[src/rtl/rom_fetch_pkg.sv]
// Shared types and constants for the program-ROM fetch sequencer.
// Optional feature macro: ROM_FETCH_HALT_EN (halt-opcode detection).
package rom_fetch_pkg;

  typedef enum logic [1:0] {
    S_IDLE  = 2'd0,
    S_FETCH = 2'd1,
    S_HOLD  = 2'd2,
    S_HALT  = 2'd3
  } fetch_state_t;

  // ROM latency is at most 7, so three bits cover the wait counter.
  localparam int CNT_W = 3;

  // The halt opcode is the opcode field filled with this bit (all ones).
  localparam logic HALT_OP_BIT = 1'b1;

endpackage

[src/rtl/rom_fetch_timer.sv]
// ROM read-latency down-counter: loaded when a fetch starts, counts down
// while fetching, and flags zero when the ROM word is ready to latch.
module rom_fetch_timer
  import rom_fetch_pkg::*;
#(
  parameter int ROM_LAT = 1
) (
  input  logic clk,
  input  logic rst,
  input  logic load,
  input  logic en,
  output logic zero
);

  logic [CNT_W-1:0] cnt;

  // Load takes priority; counting stops at zero so the flag holds.
  always_ff @(posedge clk or negedge rst) begin
    if (!rst)                 cnt <= '0;
    else if (load)            cnt <= CNT_W'(ROM_LAT);
    else if (en && cnt != '0) cnt <= cnt - 1'b1;
  end

  assign zero = (cnt == '0);

endmodule

[src/rtl/rom_fetch_ctrl.sv]
// Instruction-fetch sequencer for the synchronous program ROM.
// Owns the PC, drives the registered ROM address, waits out the ROM
// latency, and hands the word to the execution stage via valid/ready.
// Optional feature macro: ROM_FETCH_HALT_EN -- when defined, an all-ones
// opcode field at handshake parks the controller in HALT until a jump.
module rom_fetch_ctrl
  import rom_fetch_pkg::*;
#(
  parameter int AW      = 10,
  parameter int DW      = 16,
  parameter int ROM_LAT = 1,
  parameter int OPW     = 4
) (
  input  logic          clk,
  input  logic          rst,
  input  logic          run,
  input  logic          step,
  input  logic          jump_en,
  input  logic [AW-1:0] jump_addr,
  output logic [AW-1:0] rom_addr,
  input  logic [DW-1:0] rom_data,
  output logic [DW-1:0] instr,
  output logic          instr_valid,
  input  logic          instr_ready,
  output logic [AW-1:0] pc,
  output logic          busy,
  output logic          halted
);

  if (OPW < 1 || OPW > DW || ROM_LAT < 1 || ROM_LAT > 7) begin : g_param_chk
    $error("rom_fetch_ctrl: OPW must be 1..DW and ROM_LAT 1..7");
  end

  fetch_state_t state, state_nxt;

  logic          t_zero;
  logic          start_fetch;
  logic          word_done;
  logic          hs;
  logic          halt_det;
  logic          pc_ld;
  logic [AW-1:0] pc_nxt;

`ifdef ROM_FETCH_HALT_EN
  assign halt_det = (instr[DW-1:DW-OPW] == {OPW{HALT_OP_BIT}});
`else
  assign halt_det = 1'b0;
`endif

  rom_fetch_timer #(.ROM_LAT(ROM_LAT)) u_timer (
    .clk  (clk),
    .rst  (rst),
    .load (start_fetch),
    .en   (state == S_FETCH),
    .zero (t_zero)
  );

  // State register.
  always_ff @(posedge clk or negedge rst) begin
    if (!rst) state <= S_IDLE;
    else      state <= state_nxt;
  end

  // Next-state logic; jump in IDLE/HALT wins over run/step.
  always_comb begin
    state_nxt = state;
    case (state)
      S_IDLE:  if (!jump_en && (run || step)) state_nxt = S_FETCH;
      S_FETCH: if (t_zero)                    state_nxt = S_HOLD;
      S_HOLD:  if (instr_ready)               state_nxt = halt_det ? S_HALT : S_IDLE;
      S_HALT:  if (jump_en)                   state_nxt = S_IDLE;
      default:                                state_nxt = S_IDLE;
    endcase
  end

  // Output / datapath-control decode from the current state.
  always_comb begin
    start_fetch = 1'b0;
    word_done   = 1'b0;
    hs          = 1'b0;
    pc_ld       = 1'b0;
    pc_nxt      = pc;
    busy        = 1'b0;
    halted      = 1'b0;
    case (state)
      S_IDLE: begin
        if (jump_en) begin
          pc_ld  = 1'b1;
          pc_nxt = jump_addr;
        end else if (run || step) begin
          start_fetch = 1'b1;
        end
      end
      S_FETCH: begin
        busy      = 1'b1;
        word_done = t_zero;
      end
      S_HOLD: begin
        busy = 1'b1;
        if (instr_ready) begin
          hs     = 1'b1;
          pc_ld  = 1'b1;
          pc_nxt = jump_en ? jump_addr : pc + 1'b1;  // natural wrap at 2^AW
        end
      end
      S_HALT: begin
        halted = 1'b1;
        if (jump_en) begin
          pc_ld  = 1'b1;
          pc_nxt = jump_addr;
        end
      end
      default: ;
    endcase
  end

  // PC, ROM address and instruction/valid registers.
  always_ff @(posedge clk or negedge rst) begin
    if (!rst) begin
      pc          <= '0;
      rom_addr    <= '0;
      instr       <= '0;
      instr_valid <= 1'b0;
    end else begin
      if (pc_ld)       pc       <= pc_nxt;
      if (start_fetch) rom_addr <= pc;
      if (word_done) begin
        instr       <= rom_data;
        instr_valid <= 1'b1;
      end
      if (hs)          instr_valid <= 1'b0;
    end
  end

endmodule

[config.mk]
export PLATFORM = ihp-sg13g2
export DESIGN_NAME = rom_fetch_ctrl
export DESIGN_NICKNAME = d
export VERILOG_FILES = /design/src/rtl/rom_fetch_pkg.sv /design/src/rtl/rom_fetch_timer.sv /design/src/rtl/rom_fetch_ctrl.sv
export SDC_FILE = /design/constraint.sdc
export NUM_CORES = 1
export LEC_CHECK = 0
export BUFFER_PORTS_ARGS = -buffer_cell sg13g2_buf_1
export CORE_MARGIN = 20
export CORE_UTILIZATION = 45
export DETAILED_ROUTE_END_ITERATION = 6
export GPL_TIMING_DRIVEN = 1
export HOLD_SLACK_MARGIN = 0.02
export MAX_ROUTING_LAYER = Metal4
export PLACE_DENSITY = 0.84
export SLEW_MARGIN = 20
export SYNTH_ARGS = -nofsm -noshare
export SYNTH_HDL_FRONTEND = slang
export SYNTH_HIERARCHICAL = 1
export SYNTH_SLANG_ARGS = --single-unit
[constraint.sdc]
create_clock -name clk -period 0.95 [get_ports clk]
set_input_delay 0.1425 -clock clk [delete_from_list [all_inputs] [get_ports clk]]
set_output_delay 0.1425 -clock clk [all_outputs]
set_load 0.03 [all_outputs]
**Word-level counts from Yosys, hierarchy flattened**

Cells that the tools add are included.

- $add $sub $neg: 2
- Reduce and logical (&&, ||, !) cells: 14
- Equal/unequal tests: 8
- Muxes and demuxes: 23

Operators with widths:

| cell | count |
|---|---|
| 10-bit two-way mux | 3 |
| 10-bit case mux with 2 select lines | 1 |
| 1-bit two-way mux | 11 |
| 10-bit by 1-bit adder with 10-bit output (second input constant) | 1 |
| 2-bit two-way mux | 4 |
| 2-bit inequality test (second input constant) | 4 |
| 2-bit case mux with 4 select lines | 1 |
| 4-bit AND reduction | 2 |
| 3-bit two-way mux | 2 |
| 2-bit nonzero test | 3 |
| 2-bit equality test (second input constant) | 2 |
| 2-bit OR reduction | 2 |
| 3-bit logical NOT | 1 |
| 3-bit nonzero test | 1 |
| 3-bit by 1-bit subtractor with 3-bit output (second input constant) | 1 |
| 2-bit by 1-bit equality test with 1-bit output (second input constant) | 1 |
| 1-bit logical AND | 2 |
| 2-bit logical NOT | 1 |
| 2-bit by 1-bit inequality test with 1-bit output (second input constant) | 1 |
| 1-bit case mux with 2 select lines | 1 |
| 1-bit logical NOT | 1 |
| 1-bit logical OR | 1 |

- Word-level logic and storage cells: 53
- Output and inout bits: 39
- Register bits: 42

**Depth between registers and ports, before layout**

- Word-level depth: 5
- Mapped depth: 7
- Depth with buffers taken out: 5

**Cells and area by module**

Netlist, hierarchy kept.

Modules (own cells, without submodules):

| module | cells each | instances | area each (µm²) |
|---|---|---|---|
| rom_fetch_ctrl | 171 | 1 | 3,447.0 |
| rom_fetch_timer | 15 | 1 | 257.6 |

**Worst setup path before layout**

Ideal clock, no wire load.

- Path type: register to register
- Start point: register pc[0]
- End point: register pc[8]
- Buffers on the path: 1
- Path slack: -0.082 ns
- Cell stages (with the launch flop): 6
- Arrival time: 0.906 ns
- Setup time: 0.126 ns
- Clock period less this slack: 1.032 ns
- Path through: dfrbpq_1 > and4_1 > buf_8 > nand4_1 > o21ai_1 > a22oi_1

- Longest elaborated chain between the ends: 4

RTL lines:

| what | line | RTL |
|---|---|---|
| start, declared | rom_fetch_ctrl.sv:25 | `output logic [AW-1:0] pc,` |
| start signal, assigned | rom_fetch_ctrl.sv:125 | `if (pc_ld) pc <= pc_nxt;` |
| 10-bit by 1-bit adder with 10-bit output | rom_fetch_ctrl.sv:103 | `pc_nxt = jump_en ? jump_addr : pc + 1'b1;` |
| 10-bit two-way mux | rom_fetch_ctrl.sv:103 |  |
| 10-bit two-way mux | rom_fetch_ctrl.sv:100 | `if (instr_ready) begin` |
| 10-bit case mux with 2 select lines | rom_fetch_ctrl.sv:85 | `case (state)` |

No other way between the ends. The select of a mux whose other input is x is not followed.
A chain may end at the register's enable or synchronous reset.

**Worst setup path after layout**

- Start point: register state[0]
- End point: register pc[7]

- Longest elaborated chain between the ends: 4
- Elaborated cells on any way between the ends: 10
- Classes of those cells: eq/ne: 4; mux: 2; reduce/logical: 4

RTL lines:

| what | line | RTL |
|---|---|---|
| start, declared | rom_fetch_ctrl.sv:34 | `fetch_state_t state, state_nxt;` |
| start signal, assigned | rom_fetch_ctrl.sv:61 | `else state <= state_nxt;` |
| 2-bit equality test or 2-bit logical NOT (tied branches) | rom_fetch_ctrl.sv:85 |  |
| 2-bit OR reduction (no line) | - |  |
| 1-bit case mux with 2 select lines (tied with other cells) | rom_fetch_ctrl.sv:85 |  |
| 4-bit AND reduction (no line) | - |  |

Several ways; a longest one is shown, not always the timed one.

==> results.py <==
metrics = {
    "global_routing": {
        "grt_pass1_vias": 1805,
        "grt_max_degree": 9,
        "grt_antenna_before_repair": 0,
        "track_usage": 0.0858,
        "grt_pass1_wl_um": 11800,
        "grt_overflow": 0,
    },
    "place": {
        "place_ws_ns": -0.0429,
        "placed_cell_area_mm2": 0.00437,
        "portBuffers": 70,
        "dp_cells": 279,
        "place_hpwl_um": 6230,
        "place_congestion": 0.673,
    },
    "logic_synthesis": {
        "synth_warnings": 4,
        "ys_top_cells_by_area": "dfrbpq_1 (56%), mux2_1 (9.8%), o21ai_1 (6.6%)",
        "ys_seq_area_frac": 0.555,
        "avgSynthCellArea_um2": 19.9,
        "synth_common_cells": "dfrbpq_1 (42), o21ai_1 (27), mux2_1 (20)",
        "synth_seq_cells": 42,
        "syn_nets": 218,
        "synth_area_mm2": 0.00371,
        "syn_inst": 186,
        "synth_top_cell_by_area": "dfrbpq_1",
        "synth.distinct_cells": 32,
        "yosys.area.top_type_share": 0.555,
        "synth_ff_type": "dfrbpq_1",
        "yosysMostFrequentCell": "dfrbpq_1",
    },
    "timing": {
        "finalSetupViolCount": 2,
        "finalCriticalPeriod_ns": 1.02,
        "fin_crit_sh": 1.07,
        "fin_worst_skew_ns": 0.00617,
        "timing.hold.ws_ns": 0.101,
        "worstMarginPinSlew_ns": 0.205,
        "drv_slew": 0,
        "max-slew-margin-rel": 0.918,
        "grt_setup_unrepaired": "true",
        "fin_setup_tns_ns": -0.124,
        "hold_viol_final": 0,
        "fmax_ghz": 0.979,
        "drv_fanout": 0,
        "setup_slack_ns": -0.0712,
    },
    "worst_setup_path": {
        "worst-path-max-fanout": 5,
        "cp-end-kind": "flop",
        "crit_type": "flop to flop",
        "reg2reg_depth": 5,
        "worst_ep_required_time_ns": 1.05,
        "startpoint_type": "flop",
        "arrival_ns": 1.12,
    },
    "floorplanning": {
        "initial_core_util": 0.472,
        "fp.dieW_um": 131,
        "taps": 0,
        "dieArea_mm2": 0.0171,
        "core_mm2": 0.00785,
        "pin_count": 71,
        "std_cell_rows": 23,
        "die_h_um": 131,
    },
    "route": {
        "drtIter0Drc": 117,
        "topRoutingLayerUsed": "Metal4",
        "wl_metal2_um": 4330,
        "via_per_inst": 5.84,
        "firstDrtPassIters": 4,
        "wl_metal4_um": 228,
        "routed-wl-metal3_um": 3450,
        "wl_um": 8010,
        "post_drt_wl_per_cell_um": 25.2,
        "drc": 0,
        "vias": 1856,
        "drtAntennaViolNets": 0,
    },
    "cts": {
        "cts_buffers": 9,
        "path_clk_slew_ns": 0.05,
        "cts_tree": "done",
        "cts_max_level": 3,
        "clk_latency_ns": 0.23,
        "cts_root_buffer": "buf_4",
        "cts-root-to-sink-buffers": 2,
        "clock_sinks": 42,
    },
    "worst_hold_path": {
        "hp-class": "input port to flop",
        "whs_path_depth": 2,
    },
    "finish": {
        "fin_nets": 345,
        "post-route-util": 0.618,
        "final_cells": 318,
        "drive_above_1_share": 0.167,
        "stdcell_area_mm2": 0.00485,
        "num_antenna_cells": 0,
        "area_growth_pct": 31.0,
    },
    "run_status": {
        "status": "finished, violations left",
        "violations": "setup timing",
    },
    "power": {
        "finalPower_mw": 8.02,
        "pwr_density_cell_mw_per_mm2": 1650,
        "p_leak_nw": 221,
        "ir_worst_vdd_mv": 14.3,
    },
    "job": {
        "drv_cap": 0,
    },
}
state kept, by name, summed over array words and instances (netlist names):
name,cells
instr_valid,1
u_timer/cnt,3
state,2
rom_addr,10
pc,10
instr,16
placed cells by master, fill, tap and decap left out, drive strengths merged:
cell    instances
nand3b          1
inv            18
nand2          15
and4            1
and3            4
xor2            1
nor4            1
a21o            6
mux2           20
dfrbpq         42
and2            2
a21oi           4
nor2            8
buf           136
or3             1
a22oi          10
nor3            5
nand4           4
o21ai          27
nor2b           2
nand2b          3
nand3           7
repair_timing:
| action | in CTS | in global routing |
|---|---|---|
| endpoints found under the setup margin | 11 | 24 |
| setup buffers | 6 | 17 |
| hold buffers | 0 | 0 |
| gates resized for setup | 10 | 16 |
| hold endpoints to repair | 0 | 0 |
| pin swaps | 3 | 15 |
where the power goes:
group / switching [mW] / internal (mW)
sequential: 0.335 / 3.56
clock: 0.408 / 0.379
combinational: 1.91 / 1.44
total: 2.65 / 5.37
layout make-up:
cell class                 instances  area (µm²)
fill                             397        2990
clock buffer                      10         138
multi-input combinational        122        1370
clock inverter                     6        32.7
inverter                          12        68.9
timing repair buffer             126        1170
sequential                        42        2070
worst max-delay path, cell delays in order, from the launching register on:
cell	delay, ns
dfrbpq_2	0.20
buf_4	0.09
nor2_2	0.14
nand4_1	0.22
o21ai_1	0.15
a22oi_1	0.10
layer usage:
| metal | global-route usage | vias up |
|---|---|---|
| Metal1 | - | 957 |
| Metal2 | 0.159 | 846 |
| Metal3 | 0.0951 | 53 |
| Metal4 | 0 | 0 |
| Metal5 | - | - |
cells by family (layout without fill, tap and decap cells):
logic type	after synthesis	after routing	synth area share
xor+xnor	1	1	0.00392
flops	42	42	0.555
simple gates	54	54	0.137
buf+inv	22	154	0.0784
compound gates	47	47	0.127
mux	20	20	0.0980
final timing paths:
| check | start | endpoint | slack, ns |
|---|---|---|---|
| setup / recovery | state[0] | pc[7] | -0.07 |
| hold / removal | rom_data[1] | instr[1] | 0.10 |
| setup reg to reg | state[0] | pc[7] | -0.07 |
| hold reg to reg | rom_addr[6] | rom_addr[6] | 0.29 |
| max in group asynchronous | rst | rom_addr[8] | 0.46 |
| min in group asynchronous | rst | instr[10] | 0.25 |
Power figures use the tool's default switching activity.
